===== src/rtl/dotseq_pkg.sv =====
// Shared types and constants for the dot-product sequencer and its watchdog.
package dotseq_pkg;

  localparam int FP16_W = 16;
  localparam logic [FP16_W-1:0] FP16_ZERO = 16'h0000;

  typedef enum logic [2:0] {
    S_IDLE,
    S_CLEAR,
    S_FETCH,
    S_ISSUE,
    S_WAIT,
    S_RESULT
  } state_t;

endpackage


===== src/rtl/dotseq_watchdog.sv =====
// WAIT-state timeout counter; only instantiated when DOTSEQ_TIMEOUT_EN is defined.
module dotseq_watchdog #(
  parameter int LIMIT = 64
) (
  input  logic clk,
  input  logic reset,
  input  logic clr,
  input  logic en,
  output logic expired
);

  localparam int CNT_W = $clog2(LIMIT + 1);

  logic [CNT_W-1:0] count;

  // Fires on the LIMIT-th enabled cycle after a clear.
  assign expired = en && (count == CNT_W'(LIMIT - 1));

  always_ff @(posedge clk) begin
    if (reset || clr) begin
      count <= '0;
    end else if (en && !expired) begin
      count <= count + CNT_W'(1);
    end
  end

endmodule


===== src/rtl/dot_product_sequencer.sv =====
// Streams K operand pairs through one FP16 MAC unit and returns the accumulated result.
// Optional WAIT-state watchdog is enabled with `define DOTSEQ_TIMEOUT_EN.
module dot_product_sequencer
  import dotseq_pkg::*;
#(
  parameter int LEN_W       = 8,
  parameter int TIMEOUT_CYC = 64
) (
  input  logic              clk,
  input  logic              reset,
  input  logic              cmd_valid,
  output logic              cmd_ready,
  input  logic [LEN_W-1:0]  cmd_len,
  input  logic              op_valid,
  output logic              op_ready,
  input  logic [FP16_W-1:0] op_a,
  input  logic [FP16_W-1:0] op_b,
  output logic              pu_start,
  output logic [FP16_W-1:0] pu_a,
  output logic [FP16_W-1:0] pu_b,
  output logic              pu_clr,
  input  logic              pu_ready,
  input  logic [FP16_W-1:0] pu_p,
  output logic              res_valid,
  input  logic              res_ready,
  output logic [FP16_W-1:0] res_data,
  output logic              res_err
);

  localparam logic [LEN_W-1:0] REM_ONE = LEN_W'(1);

  if (LEN_W < 1 || TIMEOUT_CYC < 1) begin : g_bad_params
    $error("dot_product_sequencer: LEN_W and TIMEOUT_CYC must be positive");
  end

  state_t           state;
  logic [LEN_W-1:0] rem;

`ifdef DOTSEQ_TIMEOUT_EN
  logic timeout;

  // Entering WAIT always passes through ISSUE, so clearing there restarts the count.
  dotseq_watchdog #(
    .LIMIT (TIMEOUT_CYC)
  ) u_watchdog (
    .clk     (clk),
    .reset   (reset),
    .clr     (state == S_ISSUE),
    .en      (state == S_WAIT),
    .expired (timeout)
  );
`else
  assign res_err = 1'b0;
`endif

  // All handshake outputs are registered: each is set on the transition into the state that owns it.
  // NOTE: state and outputs use non-blocking (<=) so every register samples pre-edge values.
  always_ff @(posedge clk) begin
    if (reset) begin
      state     <= S_IDLE;
      rem       <= '0;
      cmd_ready <= 1'b1;
      op_ready  <= 1'b0;
      pu_start  <= 1'b0;
      pu_clr    <= 1'b0;
      res_valid <= 1'b0;
      pu_a      <= FP16_ZERO;
      pu_b      <= FP16_ZERO;
      res_data  <= FP16_ZERO;
`ifdef DOTSEQ_TIMEOUT_EN
      res_err   <= 1'b0;
`endif
    end else begin
      pu_start <= 1'b0;
      pu_clr   <= 1'b0;

      case (state)
        S_IDLE: begin
          if (cmd_valid) begin
            rem       <= cmd_len;
            cmd_ready <= 1'b0;
            pu_clr    <= 1'b1;
            state     <= S_CLEAR;
          end
        end

        S_CLEAR: begin
          if (rem == '0) begin
            res_data  <= FP16_ZERO;
            res_valid <= 1'b1;
            state     <= S_RESULT;
          end else begin
            op_ready <= 1'b1;
            state    <= S_FETCH;
          end
        end

        S_FETCH: begin
          if (op_valid) begin
            pu_a     <= op_a;
            pu_b     <= op_b;
            op_ready <= 1'b0;
            pu_start <= 1'b1;
            state    <= S_ISSUE;
          end
        end

        S_ISSUE: begin
          state <= S_WAIT;
        end

        S_WAIT: begin
          if (pu_ready) begin
            if (rem != '0) begin
              rem <= rem - REM_ONE;
            end
            if (rem == REM_ONE) begin
              res_data  <= pu_p;
              res_valid <= 1'b1;
              state     <= S_RESULT;
            end else begin
              op_ready <= 1'b1;
              state    <= S_FETCH;
            end
          end
`ifdef DOTSEQ_TIMEOUT_EN
          else if (timeout) begin
            pu_clr    <= 1'b1;
            res_err   <= 1'b1;
            res_data  <= FP16_ZERO;
            res_valid <= 1'b1;
            state     <= S_RESULT;
          end
`endif
        end

        S_RESULT: begin
          if (res_ready) begin
            res_valid <= 1'b0;
            cmd_ready <= 1'b1;
`ifdef DOTSEQ_TIMEOUT_EN
            res_err   <= 1'b0;
`endif
            state     <= S_IDLE;
          end
        end

        default: begin
          state <= S_IDLE;
        end
      endcase
    end
  end

endmodule


===== config.mk =====
export PLATFORM = ihp-sg13g2
export DESIGN_NAME = dot_product_sequencer
export DESIGN_NICKNAME = d
export VERILOG_FILES = /design/src/rtl/dotseq_pkg.sv /design/src/rtl/dotseq_watchdog.sv /design/src/rtl/dot_product_sequencer.sv
export SDC_FILE = /design/constraint.sdc
export NUM_CORES = 1
export LEC_CHECK = 0
export BUFFER_PORTS_ARGS = -buffer_cell sg13g2_buf_4
export CORE_MARGIN = 20
export CORE_UTILIZATION = 40
export DETAILED_ROUTE_END_ITERATION = 8
export PLACE_DENSITY = 0.75
export REMOVE_ABC_BUFFERS = 1
export SLEW_MARGIN = 20
export SYNTH_ARGS = -nofsm -noshare
export SYNTH_HDL_FRONTEND = slang
export SYNTH_HIERARCHICAL = 1
export SYNTH_SLANG_ARGS = --single-unit

===== constraint.sdc =====
create_clock -name clk -period 3.5 [get_ports clk]
set_clock_uncertainty 0.2 [all_clocks]
set_input_delay 0.175 -clock clk [delete_from_list [all_inputs] [get_ports clk]]
set_output_delay 0.175 -clock clk [all_outputs]
set_load 0.05 [all_outputs]

# Word level (Yosys, flattened, before mapping)
# Index checks and enable logic that the tools add are counted.
# totals
reg_bits	64
latch_bits	0
ramBits	0
rom_bits	0
inputBits	62
output_inout_bits	54
mem_count	0
# classes
n_addsub	1
n_mul	0
div_mod_pow	0
order_cmp	0
n_eq_ne	15
n_shift	0
muxes	30
n_bitwise	2
reduce_logical	17
# ops
operator	n
$mux W16	3
$pmux W16 S2	1
$mux W8	3
$mux W3	6
$ne A2 B2 Y1 const B	9
$pmux W3 S6	1
$pmux W8 S2	1
$mux W1	12
$reduce_and A4 Y1	3
$reduce_and A5 Y1	2
$eq A8 B1 Y1 const B	1
$logic_not A8 Y1	1
$reduce_bool A8 Y1	1
$sub A8 B1 Y8 const B	1
$eq A3 B2 Y1 const B	2
$eq A3 B3 Y1 const B	2
$pmux W1 S3	2
$reduce_bool A2 Y1	3
$reduce_bool A3 Y1	2
$reduce_or A2 Y1	2
$eq A3 B1 Y1 const B	1
$logic_not A3 Y1	1
$reduce_and A3 Y1	1
$not A1 Y1	2
2 further kinds	2

# Logic depth before layout (Yosys ltp)
# Gate-level depths: netlist of the first run.
# logic_depth
depth_word	4
depth_mapped	7

# Least setup slack after synthesis of the first run
# No wires, ideal clock.
# synth_path
path_kind	reg-to-reg
start	register state[1]
end	register res_data[10]
setup_ns	0.128
t_arrival_ns	0.975
t_required_ns	3.172
slack_ns	2.197
path_stages_with_launch	8
n_path_buf	2
period_less_slack_ns	1.303
cell_sequence	dfrbpq_1 -> buf_8 -> nor2_2 -> nand3_1 -> nor4_2 -> buf_8 -> nand2_1 -> o21ai_1
# synth_via
elab_chain_cells	3
elab_cells_between_ends	8
cone_classes	eq/ne: 5; mux: 1; reduce/logical: 2
# synth_rtl
element	line	text
start: declaration	dot_product_sequencer.sv:36	state_t state;
start signal: assignment	dot_product_sequencer.sv:60	state <= S_IDLE;
start signal: assignment	dot_product_sequencer.sv:83	state <= S_CLEAR;
start signal: assignment	dot_product_sequencer.sv:91	state <= S_RESULT;
$eq A3 B3 Y1 or $eq A3 B1 Y1 (tied branches)	dot_product_sequencer.sv:77	case (state)
$ne A2 B2 Y1 (no source line) or $reduce_bool A2 Y1 (tied branches)	-	
$reduce_and A4 Y1 (no source line)	-	
end signal: assignment	dot_product_sequencer.sv:118	res_data <= pu_p;
end: declaration	dot_product_sequencer.sv:26	output logic [FP16_W-1:0] res_data,
# Parallel ways exist; a longest one is shown, timed or not.
# A chain may end at the register's enable or synchronous reset.

# Final worst setup path of the first run
# layout_path
start	register state[1]
end	register res_data[14]
# Same word-level chain as after synthesis.

==> impl_metrics.py, run 1 <==
metrics = {
    "sta": {
        "fin_crit_sh_pct": 57.9,
        "hold_violations": 0,
        "tns_ns": 0,
        "rsz0062_at_grt": "no",
        "maxSlewHeadroom_pct": 89.4,
        "fmax_mhz": 494,
        "setup_viol_count_final": 0,
        "worst_pin_slew_ns": 0.265,
        "timing.final.ws_setup_ns": 1.47,
        "drv_fanout": 1,
        "maxSlewViolCount": 0,
        "period_needed_ns": 2.03,
    },
    "hold_path": {
        "min_from": "pu_ready",
        "hold_path_depth": 6,
        "worstHoldEndpoint": "res_valid",
        "min_path_type": "in2reg",
    },
    "die": {
        "start_util_pct": 41.4,
        "die_x_um": 157,
        "std_cell_rows": 30,
        "core_region_area_sq_um": 13200,
        "die_h_um": 157,
        "ioPinCount": 116,
        "nWellTaps": 0,
        "die_area_sq_um": 24600,
    },
    "setup_path": {
        "worst-r2r-setup-slack_ns": 1.47,
        "cpPeakStageDelay_ns": 0.39,
        "crit_type": "reg2reg",
        "cp_cell_sequence": "buf_1 -> nor2_2 -> nand3_1 -> nor4_2 -> nand2_1 -> dlygate4sd3_1 -> o21ai_1 -> dlygate4sd3_1",
        "required_ns": 3.52,
        "arrival_ns": 2.04,
        "cp_slowest_cell": "dlygate4sd3_1",
        "rr_worst_depth": 8,
        "cp_num_buf_inv": 3,
        "startpoint_type": "register",
        "critical_path_depth": 8,
        "worstSetupEndpointType": "register",
        "reg2reg_to": "res_data[14]",
        "crit_top_cell": "dlygate4sd3_1",
        "rr_startpoint": "state[1]",
        "critPathTopFamily": "buffers and inverters",
        "path_max_fanout": 7,
    },
    "global_routing": {
        "track_usage_pct": 8.11,
        "antenna_found_initial": 0,
        "grt_pass1_vias": 3319,
        "grt_first_pass_wirelength_um": 21800,
        "overflow": 0,
        "grt_max_degree": 17,
    },
    "placed_design": {
        "port_buffers": 114,
        "dp_cells": 516,
        "preCtsSetupSlack_ns": 1.76,
        "place_hpwl_um": 10300,
        "gp_congestion": 0.568,
    },
    "cts": {
        "postCtsSetupBuffers": 0,
        "cts_buffer_depth": 2,
        "insertion_delay_ns": 0.33,
        "cts_tree": "built",
        "cts_made_buffers": 17,
        "cts.sinks": 64,
        "clkTransAtPathRegs_ns": 0.03,
        "cts_root_buf": "buf_4",
        "ctsHtreeMaxLevel": 4,
    },
    "outcome": {
        "violations": "max-fanout violations",
        "status": "finished, violations left",
    },
    "cells_and_area": {
        "diodes": 0,
        "final_cells": 603,
        "fillers": 594,
        "fin_nets": 667,
        "final_layout_size_suffix_gt1_share_pct": 22.7,
        "multiInputGateArea_sq_um": 1980,
        "fin_util_pct": 69.1,
        "syn2layout_area_growth_pct": 66.8,
        "register_area_sq_um": 3140,
    },
    "power_and_ir_drop": {
        "peakVddDrop_uv": 4040,
        "p_per_area_nw_per_um2": 247,
        "p_leak_nw": 341,
        "finalPower_w": 0.00225,
    },
    "detailed_routing": {
        "wl_per_cell_um": 23.4,
        "drcViolationCount": 0,
        "wl_metal2_um": 7700,
        "wl_metal4_um": 438,
        "drtAntennaViolNets": 0,
        "dr.pass1.iters": 4,
        "wirelength_um": 14100,
        "dr_total_vias": 3075,
        "drt_iter0_drc": 158,
        "wl_metal3_um": 5990,
        "viasPerCell": 5.10,
    },
    "yosys": {
        "ys_types": 31,
        "seq_area_frac_synth_pct": 57.5,
        "netlist_area_sq_um": 5460,
        "syn_avg_cell_area_sq_um": 16.3,
        "ys_ff_latch": 64,
        "synthCells": 334,
        "ys.warnings.count": 3,
    },
    "flow_run": {
        "max-cap-violations": 0,
    },
}
[layer usage]
metal | vias to the layer above | global-route usage (%) | share of wire, %
Metal5 | - | 0 | 0
Metal2 | 1364 | 21.4 | 55
Metal4 | 0 | 0.208 | 3.1
Metal3 | 73 | 12.0 | 42
Metal1 | 1638 | - | -
[flip-flops by register name, indices dropped and copies added, names as in the netlist]
register and count:
res_data 16, pu_a 16, pu_clr 1, res_valid 1, pu_b 16, op_ready 1, cmd_ready 1, state 3
pu_start 1, rem 8
[how the worst max path moves through the flow]
stage                        start      endpoint  slack, ns
after floorplan           state[2]       pu_a[0]       1.85
after global placement    state[2]      pu_b[13]       1.84
after detailed placement  state[0]       pu_a[1]       1.76
after CTS                 state[1]  res_data[14]       1.50
after global routing      state[1]  res_data[14]       1.40
final                     state[1]  res_data[14]       1.47
[worst register-to-register path, stage by stage (launching register included)]
cell	delay, ns
dfrbpq_1	0.20
buf_1	0.15
nor2_2	0.14
nand3_1	0.15
nor4_2	0.18
nand2_1	0.08
dlygate4sd3_1	0.39
o21ai_1	0.04
dlygate4sd3_1	0.38
[cell families (layout without fill, tap and decap cells)]
| family | count (synthesis) | after routing | synth area share (%) |
|---|---|---|---|
| other cells | 2 | 65 | 0.266 |
| flops | 64 | 64 | 57.5 |
| simple gates | 134 | 134 | 20.1 |
| compound gates | 84 | 84 | 15.0 |
| mux | 4 | 4 | 1.33 |
| buf+inv | 46 | 252 | 5.89 |
[cells in the final DEF, fill, tap and decap left out, types with 4 or more instances in the layout]
| cell type | Yosys | routed |
|---|---|---|
| buf_4 | 0 | 115 |
| nand2_1 | 88 | 88 |
| dlygate4sd3_1 | 0 | 70 |
| dfrbpq_1 | 64 | 64 |
| tiehi | 1 | 64 |
| a21oi_1 | 42 | 42 |
| inv_1 | 28 | 28 |
| o21ai_1 | 27 | 27 |
| buf_1 | 13 | 23 |
| buf_8 | 2 | 16 |
| nor2_1 | 14 | 14 |
| nor3_1 | 7 | 7 |
| a22oi_1 | 5 | 5 |
| a221oi_1 | 5 | 5 |
| a21o_1 | 4 | 4 |
| mux2_1 | 4 | 4 |
[stage by stage]
stage / hold slack, ns / cell area [sq um]
2_1_floorplan: 0.0277 / 5740
3_3_place_gp: 0.0892 / 7570
3_5_place_dp: 0.0934 / 7570
4_1_cts: 0.0277 / 9100
5_1_grt: 0.0431 / 9100
6_report: 0.0363 / 9100
[report_power, final]
part	internal (W)	switching [W]
Sequential	0.00110	0.0000469
Combinational	0.000234	0.000324
Clock	0.000344	0.000195
[final cells by class]
cell class | instances | area share (%)
multi-input cells | 222 | 21.8
repair buffers | 207 | 32.6
clock buffers | 17 | 4.31
flip-flops and latches | 64 | 34.4
tie cells | 65 | 5.18
inverters | 28 | 1.67
[cells in the mapped netlist]
cell / n / share of area (%)
a21oi_1: 42 / 7.0
a21o_1: 4 / 0.93
dfrbpq_1: 64 / 57
nand3b_1: 2 / 0.47
and2_1: 2 / 0.33
tiehi: 1 / 0.13
nand2b_1: 3 / 0.50
nor2_1: 14 / 1.9
a22oi_1: 5 / 0.99
a21oi_2: 1 / 0.27
o21ai_1: 27 / 4.5
nand3_1: 3 / 0.50
or2_1: 1 / 0.17
nor3_1: 7 / 1.2
nor4_2: 1 / 0.40
buf_8: 2 / 0.86
nor3_2: 2 / 0.60
buf_2: 3 / 0.50
and3_1: 2 / 0.47
buf_1: 13 / 1.7
nor2_2: 1 / 0.20
inv_1: 28 / 2.8
a221oi_1: 5 / 1.3
tielo: 1 / 0.13
nand2_2: 1 / 0.20
mux2_1: 4 / 1.3
or3_1: 1 / 0.23
and4_1: 1 / 0.27
nor4_1: 2 / 0.40
nand4_1: 3 / 0.60
nand2_1: 88 / 12
[repair_timing]
action,in CTS,in global routing
hold buffers,70,0
resized for setup,0,0
hold endpoints to repair,62,0
Note: power is estimated with default switching activity, not from simulation.
==> run 2, diff against run 1 <==
Clock period 3.5 ns to 2.05 ns, I/O delays scaled along.
==> run 2 against run 1 <==
First-iteration DRC count rose by 1.9%. Final cell count is 1.3% higher. Non-clock buffer count rose by 8. Combinational power rose by 73%. Utilization is 0.69 points higher. Fmax increased by 10%. Die area is the same. Critical path depth is the same. Clock power increased by 73%. Critical path type unchanged. The run still ends with max-fanout violations unresolved. Flip-flop and latch count did not move.
==> impl_metrics.py, run 2 (synthesized netlist as in run 1, its figures left out) <==
metrics = {
    "global_routing": {
        "grt_pass1_vias": 3183,
        "track_usage_pct": 8.14,
        "grt_first_pass_wirelength_um": 21900,
        "antenna_found_initial": 0,
        "overflow": 0,
        "grt_max_degree": 17,
    },
    "die": {
        "nWellTaps": 0,
        "die_x_um": 157,
        "ioPinCount": 116,
        "std_cell_rows": 30,
        "start_util_pct": 41.4,
        "die_area_sq_um": 24600,
        "core_region_area_sq_um": 13200,
        "die_h_um": 157,
    },
    "setup_path": {
        "crit_path_start": "state[1]",
        "crit_type": "reg2reg",
        "cp_num_buf_inv": 3,
        "cpPeakStageDelay_ns": 0.38,
        "path_max_fanout": 8,
        "cp_slowest_cell": "dlygate4sd3_1",
        "critPathTopFamily": "buffers and inverters",
        "startpoint_type": "register",
        "worst-r2r-setup-slack_ns": 0.21,
        "required_ns": 2.06,
        "critical_path_depth": 8,
        "cp_cell_sequence": "buf_1 -> nand2b_1 -> nand2b_1 -> nor2_2 -> buf_1 -> nand2_1 -> a21oi_1 -> dlygate4sd3_1",
        "arrival_ns": 1.85,
        "rr_worst_depth": 8,
        "rr_startpoint": "state[1]",
        "worstSetupEndpointType": "register",
        "reg2reg_to": "pu_a[15]",
        "cp-endpoint": "pu_a[15]",
    },
    "sta": {
        "worst_pin_slew_ns": 0.419,
        "hold_violations": 0,
        "maxSlewHeadroom_pct": 83.3,
        "drv_fanout": 1,
        "fin_crit_sh_pct": 89.7,
        "timing.final.ws_setup_ns": 0.211,
        "worst_hold_slack_ns": 0.0999,
        "rsz0062_at_grt": "no",
        "tns_ns": 0,
        "setup_viol_count_final": 0,
        "fmax_mhz": 544,
        "maxSlewViolCount": 0,
        "period_needed_ns": 1.84,
    },
    "placed_design": {
        "dp_cells": 521,
        "port_buffers": 114,
        "preCtsSetupSlack_ns": 0.382,
        "gp_congestion": 0.571,
        "place_hpwl_um": 10300,
    },
    "outcome": {
        "status": "finished, violations left",
        "violations": "max-fanout violations",
    },
    "cells_and_area": {
        "fin_nets": 675,
        "final_cells": 611,
        "register_area_sq_um": 3140,
        "largest_registers": "pu_a: 16 flops, pu_b: 16 flops, res_data: 16 flops",
        "fillers": 611,
        "final_layout_size_suffix_gt1_share_pct": 22.7,
        "diodes": 0,
        "final_cell_mix": "115 x buf_4, 88 x nand2_1, 73 x dlygate4sd3_1, 64 x dfrbpq_1, 64 x tiehi",
        "fin_util_pct": 69.8,
        "multiInputGateArea_sq_um": 1990,
        "final_common_cell": "buf_4",
        "syn2layout_area_growth_pct": 68.5,
    },
    "cts": {
        "insertion_delay_ns": 0.33,
        "ctsHtreeMaxLevel": 4,
        "cts_tree": "built",
        "clkTransAtPathRegs_ns": 0.03,
        "cts_made_buffers": 17,
        "cts_root_buf": "buf_4",
        "cts.sinks": 64,
        "cts_buffer_depth": 2,
    },
    "detailed_routing": {
        "wirelength_um": 14400,
        "wl_per_cell_um": 23.6,
        "drcViolationCount": 0,
        "drt_iter0_drc": 161,
        "dr.pass1.iters": 4,
        "viasPerCell": 5.07,
        "dr_total_vias": 3097,
        "drtAntennaViolNets": 0,
    },
    "hold_path": {
        "min_path_type": "reg2reg",
    },
    "power_and_ir_drop": {
        "peakVddDrop_uv": 7500,
        "p_leak_nw": 331,
        "p_per_area_nw_per_um2": 420,
    },
    "flow_run": {
        "max-cap-violations": 0,
    },
}
==> run 2: final cells by class <==
class	instances	area share [%]
Multi-Input combinational cell	222	21.6
Clock buffer	17	4.26
Tie cell	65	5.13
Timing Repair Buffer	215	33.2
Sequential cell	64	34.1
Inverter	28	1.66
==> run 2: how the worst min path moves through the flow <==
stage	slack, ns	endpoint	cells after the start	from
6_report	0.1	res_data[7]	2	res_data[7]
5_1_grt	0.1	res_data[14]	4	pu_p[14]
4_1_cts	0.1	res_data[4]	4	pu_p[4]
3_5_place_dp	0.07	res_data[5]	3	pu_p[5]
3_3_place_gp	0.06	res_data[4]	3	pu_p[4]
2_1_floorplan	-0.04	pu_a[0]	1	reset
==> run 2: stage by stage <==
stage	power, W	cell area [sq um]
CTS	0.00387	9190
floorplan	0.00250	5740
global placement	0.00281	7600
global route	0.00403	9190
finish	0.00386	9190
detailed placement	0.00283	7600
==> run 2: power by group <==
part           switching (W)  internal, W
combinational       0.000552     0.000416
sequential         0.0000781      0.00188
clock               0.000343     0.000586
==> run 2: worst register-to-register path, delay by kind of cell, from the launching register on <==
| kind | cells | stage delay (ns) |
|---|---|---|
| AND/OR/NAND/NOR | 4 | 0.52 |
| AO/OA/AOI/OAI | 1 | 0.08 |
| flip-flops | 1 | 0.20 |
| buffers and inverters | 3 | 0.71 |
==> run 2: layer usage <==
metal | global-route usage, % | vias up | wire, um
Metal1 | - | 1655 | -
Metal2 | 22.4 | 1364 | 7920
Metal3 | 11.5 | 78 | 6020
Metal4 | 0 | 0 | 477
Metal5 | 0 | - | 0
==> run 2: timing repair <==
action                                 CTS  global route
setup buffers                            0             0
resized for setup                        0             1
endpoints found under the hold margin   64             0
hold buffers                            73             0
setup endpoints to repair                0             4
==> run 3, diff against run 2 <==
Settings changed: BUFFER_PORTS_ARGS -buffer_cell sg13g2_buf_4 to default, DONT_BUFFER_PORTS from default to 1, PLACE_DENSITY 0.75 to 0.65.
==> run 3 against run 2 <==
The run still ends with max-fanout violations unresolved. Combinational power shrank 28%. Register-to-register slack worse by 0.06 ns. Utilization decreased by 13 points. Sequential share of layout area increased by 8.1 points. Cell area shrank 19%. Count of clock-buffer cells in the layout is the same. Final cell count shrank 20%. Non-clock buffer count down 122. Sequential power up 7%. Critical path type unchanged. Critical endpoint is now pu_b[10].
==> impl_metrics.py, run 3 (synthesized netlist as in run 1, its figures left out) <==
metrics = {
    "sta": {
        "hold_violations": 0,
        "maxSlewViolCount": 0,
        "maxSlewHeadroom_pct": 85.1,
        "fmax_mhz": 528,
        "rsz0062_at_grt": "no",
        "drv_fanout": 1,
        "tns_ns": 0,
        "period_needed_ns": 1.90,
        "setup_viol_count_final": 0,
        "worst_pin_slew_ns": 0.373,
        "fin_crit_sh_pct": 92.5,
    },
    "cells_and_area": {
        "fin_util_pct": 56.4,
        "syn2layout_area_growth_pct": 36.3,
        "final_cell_mix": "88 x nand2_1, 67 x dlygate4sd3_1, 64 x dfrbpq_1, 64 x tiehi, 42 x a21oi_1",
        "fin_nets": 553,
        "final_layout_size_suffix_gt1_share_pct": 5.73,
        "largest_registers": "pu_a: 16 flops, pu_b: 16 flops, res_data: 16 flops",
        "final_common_cell": "nand2_1",
        "diodes": 0,
    },
    "cts": {
        "cts_tree": "built",
        "insertion_delay_ns": 0.33,
        "cts_root_buf": "buf_4",
        "cts_buffer_depth": 2,
        "ctsHtreeMaxLevel": 4,
        "clkTransAtPathRegs_ns": 0.03,
        "cts.sinks": 64,
        "postCtsSetupBuffers": 0,
        "cts_made_buffers": 17,
    },
    "die": {
        "die_area_sq_um": 24600,
        "std_cell_rows": 30,
        "core_region_area_sq_um": 13200,
        "ioPinCount": 116,
        "start_util_pct": 41.4,
        "die_h_um": 157,
        "nWellTaps": 0,
        "die_x_um": 157,
    },
    "detailed_routing": {
        "viasPerCell": 5.43,
        "wl_metal4_um": 339,
        "wl_per_cell_um": 25.4,
        "wl_metal2_um": 6420,
        "drtAntennaViolNets": 0,
        "wl_metal3_um": 5650,
        "dr_total_vias": 2654,
        "drcViolationCount": 0,
        "drt_iter0_drc": 134,
        "dr.pass1.iters": 4,
        "wirelength_um": 12400,
    },
    "power_and_ir_drop": {
        "p_leak_nw": 410,
        "p_switching_w": 0.000933,
        "clockPowerShare_pct": 24.8,
        "peakVddDrop_uv": 7310,
        "p_per_area_nw_per_um2": 498,
        "switching_share_pct": 25.2,
        "p_comb_share_pct": 18.8,
        "pwr-share-seq_pct": 56.5,
        "power.internal_w": 0.00277,
    },
    "setup_path": {
        "critPathTopFamily": "buffers and inverters",
        "cp_cell_sequence": "nand2b_1 -> nand2b_1 -> nor2_2 -> nand2_1 -> dlygate4sd3_1 -> a21oi_1 -> dlygate4sd3_1",
        "rr_startpoint": "state[2]",
        "required_ns": 2.06,
        "cp_num_buf_inv": 2,
        "cpPeakStageDelay_ns": 0.38,
        "worstSetupEndpointType": "register",
        "startpoint_type": "register",
        "crit_type": "reg2reg",
        "arrival_ns": 1.91,
        "path_max_fanout": 8,
        "crit_path_start": "state[2]",
        "cp_slowest_cell": "dlygate4sd3_1",
    },
    "outcome": {
        "violations": "max-fanout violations",
        "status": "finished, violations left",
    },
    "global_routing": {
        "grt_first_pass_wirelength_um": 18400,
        "gr-usage-metal2_pct": 17.1,
        "grt_max_degree": 50,
        "grtUsagemetal4_pct": 0.0378,
        "antenna_found_initial": 0,
        "busiest_layer": "Metal2",
        "overflow": 0,
        "grt_pass1_vias": 2705,
        "grt_use_metal3_pct": 11.1,
        "track_usage_pct": 6.90,
    },
    "placed_design": {
        "port_buffers": 0,
        "gp_congestion": 0.555,
        "place_hpwl_um": 8940,
    },
    "hold_path": {
        "min_path_type": "in2reg",
        "min_from": "pu_p[1]",
    },
    "flow_run": {
        "max-cap-violations": 0,
    },
}
[run 3: path summary, 6_finish.rpt]
path	endpoint	slack, ns	cells past startpoint
worst min-delay path	res_data[1]	0.05	3
worst max register to register	pu_b[10]	0.15	7
worst max-delay path	pu_b[10]	0.15	7
worst min register to register	rem[5]	0.12	2
[run 3: per-layer routing]
metal	vias to the layer above	share of wire (%)
Metal5	-	0
Metal4	0	2.7
Metal3	74	46
Metal2	1172	52
Metal1	1408	-
[run 3: stage by stage]
step | power [W] | setup WS [ns] | hold slack (ns) | instances | cell area (sq um)
floorplan | 0.00250 | 0.403 | -0.0448 | 379 | 5740
global placement | 0.00267 | 0.456 | -0.0270 | 396 | 5880
detailed placement | 0.00268 | 0.433 | -0.0293 | 396 | 5880
CTS | 0.00371 | 0.0139 | 0.0348 | 480 | 7370
global route | 0.00387 | 0.0447 | 0.0244 | 489 | 7440
finish | 0.00370 | 0.154 | 0.0510 | 489 | 7440
[run 3: area by class of cell]
type / instances / area, sq um
clock buffer: 17 / 392
fill: 693 / 5740
inverter: 28 / 152
multi-input combinational: 222 / 1990
sequential: 64 / 3140
tie: 65 / 472
timing repair buffer: 93 / 1300
[run 3: worst reg2reg max path, stage delays in order, from the launching register on]
cell and delay (ns):
dfrbpq_1 0.22, nand2b_1 0.14, nand2b_1 0.13, nor2_2 0.17
nand2_1 0.08, dlygate4sd3_1 0.38, a21oi_1 0.07, dlygate4sd3_1 0.38
[run 3: what timing repair did]
item                       4_1_cts  5_1_grt
hold buffers                    67        0
resized for setup                0        1
hold endpoints to repair        64        0
setup endpoints to repair        0        1
[run 3: power groups by stage]
stage | Sequential (W) | Clock, W | Combinational [W]
CTS | 0.00209 | 0.000940 | 0.000676
global placement | 0.00210 | 0 | 0.000564
global route | 0.00211 | 0.000992 | 0.000769
floorplan | 0.00208 | 0 | 0.000419
detailed placement | 0.00211 | 0 | 0.000567
finish | 0.00209 | 0.000916 | 0.000694
